===== src/rtl/reg_wb_arbiter_if.sv =====
// Writeback requester bundle: ALU (A) and load unit (B) each present a
// destination register and value, and the arbiter answers with a ready.
interface reg_wb_arbiter_if #(
  parameter int XLEN = 32
);
  logic            a_valid;
  logic            a_ready;
  logic [4:0]      a_rd;
  logic [XLEN-1:0] a_data;
  logic            b_valid;
  logic            b_ready;
  logic [4:0]      b_rd;
  logic [XLEN-1:0] b_data;

  modport master (
    output a_valid, a_rd, a_data, b_valid, b_rd, b_data,
    input  a_ready, b_ready
  );

  modport slave (
    input  a_valid, a_rd, a_data, b_valid, b_rd, b_data,
    output a_ready, b_ready
  );
endinterface


===== src/rtl/reg_wb_arbiter.sv =====
// Writeback arbiter plus pending-write scoreboard.
// Two requesters share one register file write port through a 1-bit
// round-robin pointer. The scoreboard tracks registers with an issued but
// not yet committed write and flags RAW/WAW hazards at issue.
module reg_wb_arbiter #(
  parameter int XLEN = 32
) (
  input  logic                 clk,
  input  logic                 rst_n,
  reg_wb_arbiter_if.slave      wb,
  input  logic                 issue_v,
  input  logic [4:0]           issue_rd,
  input  logic [4:0]           rs1,
  input  logic [4:0]           rs2,
  output logic                 hazard,
  output logic                 rf_rd_w,
  output logic [4:0]           rf_rd,
  output logic [XLEN-1:0]      rf_rd_in,
  output logic [31:0]          busy
);

  logic            ptr;
  logic            grant_a;
  logic            grant_b;
  logic            accept;
  logic [4:0]      sel_rd;
  logic [XLEN-1:0] sel_data;
  logic [31:0]     set_mask;
  logic [31:0]     clr_mask;
  logic [31:0]     busy_next;

  // Grant the sole valid requester, or the pointed-to one when both are valid; nothing in reset.
  always_comb begin
    grant_a  = rst_n & wb.a_valid & (~wb.b_valid | ~ptr);
    grant_b  = rst_n & wb.b_valid & (~wb.a_valid | ptr);
    accept   = grant_a | grant_b;
    sel_rd   = grant_b ? wb.b_rd   : wb.a_rd;
    sel_data = grant_b ? wb.b_data : wb.a_data;
  end

  assign wb.a_ready = grant_a;
  assign wb.b_ready = grant_b;

  // Hazard looks at the current scoreboard only; a clear landing on this edge is not bypassed.
  always_comb begin
    hazard = issue_v & (((rs1 != 5'd0) & busy[rs1]) |
                        ((rs2 != 5'd0) & busy[rs2]) |
                        ((issue_rd != 5'd0) & busy[issue_rd]));
  end

  // Scoreboard update: clear on commit, set on clean issue, set wins, x0 never tracked.
  always_comb begin
    set_mask = 32'd0;
    clr_mask = 32'd0;
    if (issue_v && !hazard && (issue_rd != 5'd0)) begin
      set_mask[issue_rd] = 1'b1;
    end
    if (rf_rd_w) begin
      clr_mask[rf_rd] = 1'b1;
    end
    busy_next    = (busy & ~clr_mask) | set_mask;
    busy_next[0] = 1'b0;
  end

  // Pointer moves to the requester that lost; holds when nobody is granted.
  always_ff @(posedge clk or negedge rst_n) begin
    if (!rst_n) begin
      ptr <= 1'b0;
    end else if (grant_a) begin
      ptr <= 1'b1;
    end else if (grant_b) begin
      ptr <= 1'b0;
    end
  end

  // Register file write port: one cycle after acceptance, strobe suppressed for x0.
  always_ff @(posedge clk or negedge rst_n) begin
    if (!rst_n) begin
      rf_rd_w  <= 1'b0;
      rf_rd    <= 5'd0;
      rf_rd_in <= '0;
    end else if (accept) begin
      rf_rd_w  <= (sel_rd != 5'd0);
      rf_rd    <= sel_rd;
      rf_rd_in <= sel_data;
    end else begin
      rf_rd_w  <= 1'b0;
    end
  end

  // Scoreboard state.
  always_ff @(posedge clk or negedge rst_n) begin
    if (!rst_n) begin
      busy <= 32'd0;
    end else begin
      busy <= busy_next;
    end
  end

endmodule

===== src/flat_wrapper.sv =====
// flat-port wrapper written by rule: the top's interface ports become plain ports
module reg_wb_arbiter_flat 
#(
  parameter int XLEN = 32
)
  (clk, rst_n, issue_v, issue_rd, rs1, rs2, hazard, rf_rd_w, rf_rd, rf_rd_in, busy, wb_a_valid, wb_a_rd, wb_a_data, wb_b_valid, wb_b_rd, wb_b_data, wb_a_ready, wb_b_ready);
  reg_wb_arbiter_if #(.XLEN(XLEN)) wb_i ();
  input  logic clk;
  input  logic rst_n;
  input  logic issue_v;
  input  logic [4:0] issue_rd;
  input  logic [4:0] rs1;
  input  logic [4:0] rs2;
  output logic hazard;
  output logic rf_rd_w;
  output logic [4:0] rf_rd;
  output logic [XLEN-1:0] rf_rd_in;
  output logic [31:0] busy;
  input wire logic [$bits(wb_i.a_valid)-1:0] wb_a_valid;
  input wire logic [$bits(wb_i.a_rd)-1:0] wb_a_rd;
  input wire logic [$bits(wb_i.a_data)-1:0] wb_a_data;
  input wire logic [$bits(wb_i.b_valid)-1:0] wb_b_valid;
  input wire logic [$bits(wb_i.b_rd)-1:0] wb_b_rd;
  input wire logic [$bits(wb_i.b_data)-1:0] wb_b_data;
  output wire logic [$bits(wb_i.a_ready)-1:0] wb_a_ready;
  output wire logic [$bits(wb_i.b_ready)-1:0] wb_b_ready;
  assign wb_i.a_valid = wb_a_valid;
  assign wb_i.a_rd = wb_a_rd;
  assign wb_i.a_data = wb_a_data;
  assign wb_i.b_valid = wb_b_valid;
  assign wb_i.b_rd = wb_b_rd;
  assign wb_i.b_data = wb_b_data;
  assign wb_a_ready = wb_i.a_ready;
  assign wb_b_ready = wb_i.b_ready;
  reg_wb_arbiter #(.XLEN(XLEN)) u_core (.clk(clk), .rst_n(rst_n), .wb(wb_i), .issue_v(issue_v), .issue_rd(issue_rd), .rs1(rs1), .rs2(rs2), .hazard(hazard), .rf_rd_w(rf_rd_w), .rf_rd(rf_rd), .rf_rd_in(rf_rd_in), .busy(busy));
endmodule

===== config.mk =====
export PLATFORM = asap7
export DESIGN_NAME = reg_wb_arbiter_flat
export DESIGN_NICKNAME = d
export VERILOG_FILES = /design/src/rtl/reg_wb_arbiter_if.sv /design/src/rtl/reg_wb_arbiter.sv /design/src/flat_wrapper.sv
export SDC_FILE = /design/constraint.sdc
export NUM_CORES = 1
export LEC_CHECK = 0
export BUFFER_PORTS_ARGS = -buffer_cell BUFx2_ASAP7_75t_R
export CORE_ASPECT_RATIO = 1.5
export CORE_MARGIN = 0.5
export CORE_UTILIZATION = 30
export CORNER = TC
export CTS_BUF_LIST = BUFx16f_ASAP7_75t_R
export CTS_CLUSTER_DIAMETER = 20
export CTS_CLUSTER_SIZE = 10
export DETAILED_ROUTE_END_ITERATION = 8
export PLACE_DENSITY_LB_ADDON = 0.3
export SLEW_MARGIN = 15
export SYNTH_ARGS = -nofsm -noshare
export SYNTH_HDL_FRONTEND = slang
export SYNTH_SLANG_ARGS = --single-unit

===== constraint.sdc =====
# times in ps, capacitances in fF
create_clock -name clk -period 522 [get_ports clk]
set_clock_uncertainty 15 [all_clocks]
set_input_delay 130.5 -clock clk [delete_from_list [all_inputs] [get_ports clk]]
set_output_delay 130.5 -clock clk [all_outputs]
set_load 0.5 [all_outputs]

Word-level counts from Yosys, hierarchy flattened. Cells that the tools add are included. Widths: inputs -> output; s select.

Order comparisons: 6. Muxes and demuxes: 17. Bitwise operators: 19. Reductions and logical operators: 10.

Operators with widths (number): $mux 32 (3); $and 32x32->32 (1); $not 32->32 (1); $or 32x32->32 (1); $lt 5x6->1 const B (4); $reduce_bool 5->1 (4); $bmux 1 s5 (3); $demux 1 s5 (2); $ge 5x1->1 const B (2); $and 1x1->1 (8); $mux 1 (8); $mux 5 (1); $or 1x1->1 (5); $logic_and 1x1->1 (4); $not 1->1 (3); $reduce_bool 2->1 (1); $logic_not 1->1 (1).

Bits in registers: 70. Output and inout bits: 73. Logic and storage cells: 57.

Longest topological paths before layout. Gate-level depths: netlist of the first run.

Depth after elaboration: 11. Mapped depth: 11. Gate-level depth less buffers: 7.

Least setup slack after synthesis of the first run. OpenSTA, ideal clock, no wires.

Path type: input-to-output. From: input rs2[2]. To: output hazard. Data arrival time: 373.1 ps. Slack: 3.4 ps. Cell stages on the path: 9. Path through: BUFx3 -> NAND2x1 -> OA211x2 -> AO21x1 -> OA211x2 -> OR5x1 -> OR4x1 -> BUFx6f -> AND2x2.

Cells in the longest elaborated chain, start to end: 6.

RTL lines: from (decl) (RTL line flat_wrapper.sv:13) `input logic [4:0] rs2;`; $bmux 1 s5 (RTL line reg_wb_arbiter.sv:47) `((rs2 != 5'd0) & busy[rs2]) |`; $mux 1 (not written as such) (RTL line reg_wb_arbiter.sv:47); $and 1x1->1 * (RTL line reg_wb_arbiter.sv:47); $or 1x1->1 * (RTL line reg_wb_arbiter.sv:46) `hazard = issue_v & (((rs1 != 5'd0) & busy[rs1]) |`; $or 1x1->1 * (RTL line reg_wb_arbiter.sv:47); $and 1x1->1 * (RTL line reg_wb_arbiter.sv:46); to (decl) (RTL line flat_wrapper.sv:14) `output logic hazard;`.

Every way passes the cells marked *; elsewhere a longest branch is shown, timed or not. The select of a mux whose other input is x is not followed.

Worst setup path after layout of the first run.
From: input rs2[0]. To: output hazard.

The elaborated chain is that of the path after synthesis.

==> results.json, run 1 <==
{
  "core_area_um2": 246,
  "r2r_slack_ps": 104,
  "synth_top_cells_by_count": "INVx1 (85), AND2x2 (82), DFFASRHQNx1 (70), AO21x1 (57), NAND2x1 (55)",
  "synth.area.top_cells": "DFFASRHQNx1 (35%), AND2x2 (9.5%), AO21x1 (6.6%), NAND2x1 (6.4%), OA21x2 (5.8%)",
  "yosysTopAreaCellShare_pct": 35.3,
  "yosysTopAreaCell": "DFFASRHQNx1",
  "power_density_mw_per_mm2": 7760,
  "dp.cells": 991,
  "ant_nets": 0,
  "chipWidth_um": 13.9,
  "drv_slew": 0,
  "cp-start-kind": "input pin",
  "leakage_uw": 0.0746,
  "drt_iter0_markers": 157,
  "syn_area_um2": 75.1,
  "required_ps": 377,
  "status": "finished clean",
  "clk_latency_ps": 48,
  "synth_most_common_cell": "INVx1",
  "dp_hpwl_mm": 1.53,
  "routed_wl_mm": 1.95,
  "yosysWarnings": 1,
  "cts_buffers": 9,
  "register_area_um2": 26.5,
  "critical_path.endpoint_type": "output pin",
  "peakVddDrop_mv": 1.97,
  "start_util_pct": 30.5,
  "worstMarginPinSlew_ps": 172,
  "preCtsSetupSlack_ps": -19.5,
  "grt_use_total_pct": 8.37,
  "area_growth_pct": 32.0,
  "rsz0062_at_grt": "true",
  "hp-class": "register to register",
  "fin_nets": 963,
  "fin_cells": 1013,
  "yosys_most_used_dff": "DFFASRHQNx1",
  "ys_ff_latch": 70,
  "drt_pass1_iterations": 4,
  "gr-total-overflow": 0,
  "grt_max_degree": 53,
  "cts_sinks": 70,
  "crit_type": "input pin to output pin",
  "critPathMaxFanout": 7,
  "grt_pass1_vias": 6033,
  "h-tree-depth": 3,
  "avgRoutedWirePerCell_um": 1.92,
  "synthCells": 622,
  "num_rows": 71,
  "period_minus_slack_ps": 518,
  "ios": 167,
  "worst-endpoint-arrival_ps": 372,
  "cts_buffer_depth": 2,
  "setup_viol": 0,
  "synthArstFlopShare_pct": 100,
  "via_per_inst": 6.36,
  "syn_area_per_cell_um2": 0.121,
  "die_area_um2": 284,
  "cts_root_buffer": "BUFx16f",
  "multi_input_area_um2": 40.8,
  "vias": 6439,
  "die_h_um": 20.4,
  "gp_congestion": 0.560,
  "fill_cells": 1330,
  "diodes": 0,
  "yosysUniqueCellTypes": 28,
  "cts_tree": "done",
  "timing.final.crit_share_pct": 99.2,
  "cts_hold_buf": 0,
  "timing.final.ws_setup_ps": 4.34,
  "cts.clk_slew.worst_paths_ps": 10,
  "cap_violations": 0,
  "io_buffer_count": 165,
  "hold_violations": 0,
  "max_freq_mhz": 1930,
  "grt_pass1_wl_mm": 3.00,
  "layout-drive-gt1-share_pct": 44.9,
  "hold_slack_ps": 53.3,
  "relSlewSlack_pct": 46.4,
  "seq_area_frac_synth_pct": 35.3,
  "drc": 0
}
[critical path: stages]
cell and delay (ps):
BUFx12f 15, AND2x4 19, OA211x2 33, AO21x1 24, OA211x2 32, OR5x1 38, OR4x1 40, AND2x2 23
BUFx3 16
[cell families after synthesis]
family                 count (synthesis)  share of synthesized area, %
AND/OR/NAND/NOR                      258                          31.0
AO/OA/AOI/OAI                        167                          23.1
buffers and inverters                125                          10.5
flip-flops                            70                          35.3
other                                  2                         0.116
[registers in the layout, indices dropped and copies added (netlist names)]
| signal | flops |
|---|---|
| u_core.rf_rd_in | 32 |
| u_core.ptr | 1 |
| u_core.busy | 31 |
| u_core.rf_rd | 5 |
| u_core.rf_rd_w | 1 |
[power breakdown]
part           internal [µW]  switching [µW]
Sequential               217            55.1
Combinational            167             145
Clock                    120            65.9
[cell usage in the layout (no fill, tap or decap), types with 33 or more instances in the layout]
cell | synthesis | layout
AND2x2 | 82 | 81
AO21x1 | 57 | 57
BUFx2 | 26 | 158
DFFASRHQNx1 | 70 | 70
INVx1 | 85 | 82
NAND2x1 | 55 | 55
OA21x2 | 43 | 43
OAI21x1 | 33 | 33
OR3x1 | 44 | 44
TIEHIx1 | 1 | 70
[area by class of cell]
cell class,count,share of cell area (%)
inverter,86,3.87
clock buffer,9,2.91
timing repair buffer,206,17.8
multi-input combinational,425,41.1
tap,142,4.18
clock inverter,4,0.235
sequential,70,26.8
tie,71,3.13
[metal layers]
layer | wire (µm) | track usage [%]
M2 | 719 | 17.5
M3 | 981 | 17.7
M4 | 189 | 3.11
M5 | 59 | 2.36
M6 | 0 | 0
M7 | 0 | 0
[through the flow]
step / setup TNS, ps / util [%] / power [µW] / area (µm²)
finish: 0 / 40.3 / 770 / 99.2
global route: -0.249 / 40.3 / 797 / 99.2
CTS: 0 / 39.8 / 771 / 98.1
detailed placement: -19.5 / 37.9 / 580 / 93.3
global placement: -17.2 / 37.9 / 579 / 93.3
floorplan: 0 / - / 482 / 78.1
[path summary, 6_finish.rpt]
check	endpoint	depth (start not counted)	start
max in group asynchronous	u_core.busy[15]$_DFF_PN0_	2	rst_n
min in group asynchronous	u_core.rf_rd_in[6]$_DFFE_PN0P_	2	rst_n
max	hazard	9	rs2[0]
min reg2reg	u_core.busy[2]$_DFF_PN0_	2	u_core.busy[2]$_DFF_PN0_
max reg2reg	u_core.busy[13]$_DFF_PN0_	9	u_core.busy[11]$_DFF_PN0_
min	u_core.busy[2]$_DFF_PN0_	2	u_core.busy[2]$_DFF_PN0_
[repair_timing]
| action | in CTS | in global routing |
|---|---|---|
| setup buffers | 2 | 4 |
| endpoints found under the setup margin | 1 | 1 |
| endpoints found under the hold margin | 0 | 0 |
| pin swaps | 10 | 12 |
| gates resized for setup | 32 | 13 |
| cloned | 4 | 0 |
No activity file was read; power rests on OpenSTA's default activity.
==> run 2, diff against run 1 <==
PLACE_DENSITY = 0.59   (was not set)
PLACE_DENSITY_LB_ADDON = not set   (was 0.3)
==> results.json, run 2 (synthesis gave the netlist of run 1 again) <==
{
  "cap_violations": 0,
  "io_buffer_count": 165,
  "rsz0062_at_grt": "true",
  "cp_top_family": "simple AND/OR/NAND/NOR gates",
  "grt_pass1_vias": 5978,
  "fin_cells": 1013,
  "timing.final.ws_setup_ps": 1.38,
  "post-route-util_pct": 40.2,
  "mostFrequentLayoutCell": "BUFx2",
  "ios": 167,
  "start_util_pct": 30.5,
  "area_growth_pct": 32.0,
  "preCtsSetupSlack_ps": -23.1,
  "path_buf_inv": 2,
  "worst-path-stages": 9,
  "status": "finished clean",
  "cts.clk_slew.worst_paths_ps": 10,
  "tns_ps": 0,
  "power_density_mw_per_mm2": 7870,
  "largest_registers": "u_core.rf_rd_in x32, u_core.busy x31, u_core.rf_rd x5",
  "dp.cells": 991,
  "cp-start-kind": "input pin",
  "critPathMaxFanout": 3,
  "gr-total-overflow": 0,
  "worstMarginPinSlew_ps": 161,
  "clk_latency_ps": 49,
  "cts_sinks": 70,
  "path_cells": "BUFx6f, AND2x4, OA211x2, AO21x1, OA211x2, OR5x1, OR4x1, AND2x2, BUFx3",
  "h-tree-depth": 3,
  "layout-drive-gt1-share_pct": 45.0,
  "required_ps": 377,
  "drt_iter0_markers": 111,
  "setup_viol": 0,
  "crit_type": "input pin to output pin",
  "die_area_um2": 284,
  "num_rows": 71,
  "regToRegStartpoint": "u_core.busy[11]$_DFF_PN0_",
  "grt_pass1_wl_mm": 3.02,
  "top_register": "u_core.rf_rd_in",
  "chipWidth_um": 13.9,
  "hp-class": "register to register",
  "dp_hpwl_mm": 1.55,
  "max_freq_mhz": 1920,
  "cts_root_buffer": "BUFx16f",
  "min_path_cells": 2,
  "grt_use_total_pct": 8.49,
  "min_from": "u_core.busy[9]$_DFF_PN0_",
  "leakage_uw": 0.0745,
  "avgRoutedWirePerCell_um": 1.95,
  "drc": 0,
  "diodes": 0,
  "m2_length_um": 693,
  "hold_violations": 0,
  "vias": 6368,
  "period_minus_slack_ps": 521,
  "wl_m4_um": 191,
  "slowest_delay_ps": 40,
  "crit_slowest_cell": "OR4x1",
  "ant_nets": 0,
  "cts_buffer_depth": 2,
  "grt_max_degree": 72,
  "relSlewSlack_pct": 49.5,
  "cts_hold_buf": 0,
  "via_per_inst": 6.29,
  "final_cell_mix": "BUFx2 (157), INVx1 (82), AND2x2 (81)",
  "routed_wl_mm": 1.98,
  "gp_congestion": 0.551,
  "peakVddDrop_mv": 1.96,
  "routed-wl-m3_mm": 1.02,
  "die_h_um": 20.4,
  "r2r.worst_path.cells": 9,
  "cts_buffers": 9,
  "core_area_um2": 246,
  "timing.final.crit_share_pct": 99.7,
  "drt_pass1_iterations": 4,
  "fin_nets": 960,
  "largest_register_ffs": 32,
  "critical_path.endpoint_type": "output pin",
  "cts_tree": "done",
  "crit_top_cell": "OA211x2",
  "drv_slew": 0,
  "worst-endpoint-arrival_ps": 375,
  "startpoint": "rs2[1]"
}
-- run 2: changes by cell type in the layout (fill, tap and decap cells not counted), moves of 2 or more --
cell	previous run	this run
BUFx3	28	24
BUFx6f	8	12
INVx4	0	4
BUFx12f	8	6
-- run 2: cell type report --
class / count / area, µm²
tie cells: 71 / 3.11
well taps: 142 / 4.14
inverters: 86 / 3.85
fillers: 1307 / 147
flip-flops and latches: 70 / 26.5
multi-input cells: 425 / 40.8
clock inverters: 7 / 0.510
repair buffers: 203 / 17.3
clock buffers: 9 / 2.89
-- run 2: per-layer routing --
layer,track usage [%],vias to the layer above,part of all wire [%]
M1,-,2489,-
M2,17.1,3425,35
M3,18.6,388,52
M4,2.93,66,9.7
M5,2.49,0,3.3
M6,0,0,0
M7,0,-,0
-- run 2: final timing paths --
path	to	slack [ps]
worst max register to register	u_core.busy[5]$_DFF_PN0_	100
worst min register to register	u_core.busy[9]$_DFF_PN0_	54
max in group asynchronous	u_core.busy[11]$_DFF_PN0_	333
min in group asynchronous	u_core.rf_rd_in[28]$_DFFE_PN0P_	100
worst min-delay path	u_core.busy[9]$_DFF_PN0_	54
worst max-delay path	hazard	1
-- run 2: through the flow --
| stage | area, µm² | hold slack (ps) | total power, µW |
|---|---|---|---|
| 3_5_place_dp | 93.4 | 53.6 | 581 |
| 4_1_cts | 98.0 | 53.7 | 782 |
| 6_report | 99.1 | 53.6 | 780 |
| 2_1_floorplan | 78.1 | 51.7 | 482 |
| 3_3_place_gp | 93.4 | 52.8 | 579 |
| 5_1_grt | 99.1 | 54.8 | 810 |
-- run 2: worst register-to-register path, delay by kind of cell, from the launching register on --
family	cells	stage delay, ps
AO/OA/AOI/OAI	4	136
flip-flops	1	76
AND/OR/NAND/NOR	2	79
buffers and inverters	3	92
-- run 2: power by group --
| part | leakage [µW] | switching (µW) | internal, µW |
|---|---|---|---|
| clock network | 0.00514 | 73.2 | 123 |
| registers | 0.0130 | 54.5 | 217 |
| logic | 0.0564 | 146 | 166 |
| total | 0.0745 | 274 | 506 |
-- run 2: repair_timing --
item / in CTS / in global routing
pin swaps: 7 / 9
setup endpoints to repair: 1 / 1
setup buffers: 2 / 2
resized for setup: 30 / 19
gates cloned: 2 / 0
==> run 3, diff against run 2 <==
ABC_AREA = 1   (was not set)
==> results.json, run 3 <==
{
  "tns_ps": 0,
  "startpoint": "issue_rd[1]",
  "yosysUniqueCellTypes": 29,
  "max_freq_mhz": 2070,
  "peakVddDrop_mv": 1.97,
  "path_cells": "BUFx2, INVx2, AND3x1, OAI21x1, NAND2x1, NOR2x1, NAND2x2, NOR3x2, AOI21x1, BUFx2",
  "top_register": "u_core.rf_rd_in",
  "largest_registers": "u_core.rf_rd_in x32, u_core.busy x31, u_core.rf_rd x5",
  "syn_area_per_cell_um2": 0.124,
  "setup_viol": 0,
  "cp-start-kind": "input pin",
  "post_cts_resized": 0,
  "cts_sinks": 70,
  "largest_register_ffs": 32,
  "area_growth_pct": 26.8,
  "ios": 167,
  "num_rows": 72,
  "crit_slowest_cell": "AND3x1",
  "fill_cells": 1363,
  "synthCells": 621,
  "final_cell_mix": "BUFx2 (165), NAND2x1 (104), AO21x1 (87), INVx1 (87)",
  "start_util_pct": 30.3,
  "cts_buffers": 9,
  "synth_top_cells_by_count": "NAND2x1 (104), AO21x1 (87), INVx1 (84), DFFASRHQNx1 (70), OAI21x1 (55)",
  "worst-endpoint-arrival_ps": 338,
  "timing.final.crit_share_pct": 92.6,
  "cts.clk_slew.worst_paths_ps": 10,
  "synth.area.top_cells": "DFFASRHQNx1 (35%), NAND2x1 (12%), AO21x1 (9.9%), OAI21x1 (8.4%), AOI21x1 (7.9%)",
  "routed_wl_mm": 1.90,
  "drv_slew": 0,
  "timing.final.ws_setup_ps": 38.7,
  "preCtsSetupSlack_ps": 38.7,
  "via_per_inst": 6.12,
  "rsz0062_at_grt": "false",
  "cts_buffer_depth": 2,
  "required_ps": 377,
  "chipWidth_um": 14.1,
  "min_from": "u_core.busy[18]$_DFF_PN0_",
  "critical_path.endpoint_type": "output pin",
  "slowest_delay_ps": 36,
  "status": "finished clean",
  "ant_nets": 0,
  "relSlewSlack_pct": 60.8,
  "grt_max_degree": 42,
  "yosysWarnings": 1,
  "ys_ff_latch": 70,
  "mostFrequentLayoutCell": "BUFx2",
  "crit_top_cell": "BUFx2",
  "grt_use_total_pct": 8.11,
  "grt_pass1_vias": 5957,
  "routed-wl-m3_mm": 1.02,
  "drt_pass1_iterations": 3,
  "cts_root_buffer": "BUFx16f",
  "gp_congestion": 0.574,
  "fin_nets": 943,
  "die_area_um2": 290,
  "m2_length_um": 673,
  "drc": 0,
  "die_h_um": 20.6,
  "post-route-util_pct": 38.5,
  "regToRegStartpoint": "u_core.busy[1]$_DFF_PN0_",
  "io_buffer_count": 165,
  "highest_layer": "M5",
  "clk_latency_ps": 48,
  "leakage_uw": 0.0665,
  "gr-total-overflow": 0,
  "dp_hpwl_mm": 1.55,
  "yosys_most_used_dff": "DFFASRHQNx1",
  "period_minus_slack_ps": 483,
  "hold_violations": 0,
  "synth_most_common_cell": "NAND2x1",
  "wl_m4_um": 149,
  "worstMarginPinSlew_ps": 125,
  "multi_input_area_um2": 41.9,
  "cts_hold_buf": 0,
  "yosysTopAreaCell": "DFFASRHQNx1",
  "yosysTopAreaCellShare_pct": 34.6,
  "syn_area_um2": 76.8,
  "power_density_mw_per_mm2": 8020,
  "h-tree-depth": 3,
  "drt_iter0_markers": 107,
  "vias": 6097,
  "grt_pass1_wl_mm": 2.99,
  "crit_type": "input pin to output pin",
  "cap_violations": 0,
  "layout-drive-gt1-share_pct": 29.1,
  "postCtsSetupBuffers": 0,
  "diodes": 0,
  "hp-class": "register to register",
  "critPathMaxFanout": 10,
  "seq_area_frac_synth_pct": 34.6,
  "avgRoutedWirePerCell_um": 1.91,
  "cts_tree": "done",
  "synthArstFlopShare_pct": 100,
  "register_area_um2": 26.5,
  "core_area_um2": 253
}
run 3: cell count changes in the layout (fill, tap and decap cells not counted), sizes merged, moves of 15 or more:
cell   previous run  this run
OA211            31         1
AOI21             0        52
OAI21            33        55
AND2             82         7
NAND2            57       105
OR2               1        32
OR3              44         1
BUF             212       197
OA21             43         1
AO21             57        87
AO22              0        32
run 3: where the power goes:
group          leakage [µW]  switching [µW]  internal (µW)  total, µW
registers            0.0129            39.9            222        262
clock network       0.00483            67.2            120        187
logic                0.0488             182            150        332
run 3: metrics by stage:
| step | hold slack [ps] | power (µW) | area [µm²] | std cells |
|---|---|---|---|---|
| floorplan | 51.7 | 498 | 79.8 | 690 |
| finish | 54.9 | 781 | 97.4 | 997 |
| global placement | 53.6 | 597 | 94.2 | 982 |
| global route | 57.5 | 814 | 97.4 | 997 |
| detailed placement | 55.5 | 599 | 94.2 | 982 |
| CTS | 55.5 | 787 | 97.4 | 997 |
run 3: critical path: cells and delay by family:
kind,cells,cell delay (ps)
AND/OR/NAND/NOR,5,109
buffers and inverters,3,69
AO/OA/AOI/OAI,2,26
run 3: logic make-up after synthesis:
| group | count (synthesis) | synth area share, % |
|---|---|---|
| buf+inv | 128 | 10.7 |
| other cells | 2 | 0.114 |
| compound gates | 228 | 31.9 |
| flops | 70 | 34.6 |
| simple gates | 193 | 22.7 |
run 3: layout make-up:
| cell class | instances | area share (%) |
|---|---|---|
| clock inverters | 6 | 0.315 |
| flip-flops and latches | 70 | 27.3 |
| well taps | 144 | 4.31 |
| multi-input cells | 421 | 43.1 |
| repair buffers | 188 | 14.8 |
| inverters | 88 | 4.09 |
| tie cells | 71 | 3.19 |
| clock buffers | 9 | 2.97 |
run 3: final timing paths:
| check | to | slack, ps | cells after the start |
|---|---|---|---|
| min | u_core.busy[18]$_DFF_PN0_ | 55 | 2 |
| max | hazard | 39 | 10 |
| max reg2reg | u_core.busy[24]$_DFF_PN0_ | 185 | 10 |
| min reg2reg | u_core.busy[18]$_DFF_PN0_ | 55 | 2 |
| max in group asynchronous | u_core.busy[5]$_DFF_PN0_ | 346 | 2 |
| min in group asynchronous | u_core.rf_rd_in[12]$_DFFE_PN0P_ | 102 | 2 |
run 3: routing by layer:
layer  track usage [%]  vias to the layer above
M3                18.3                      331
M1                   -                     2406
M2                16.3                     3282
M4                2.21                       78
M6                   0                        0
M5                2.31                        0
M7                   0                        -
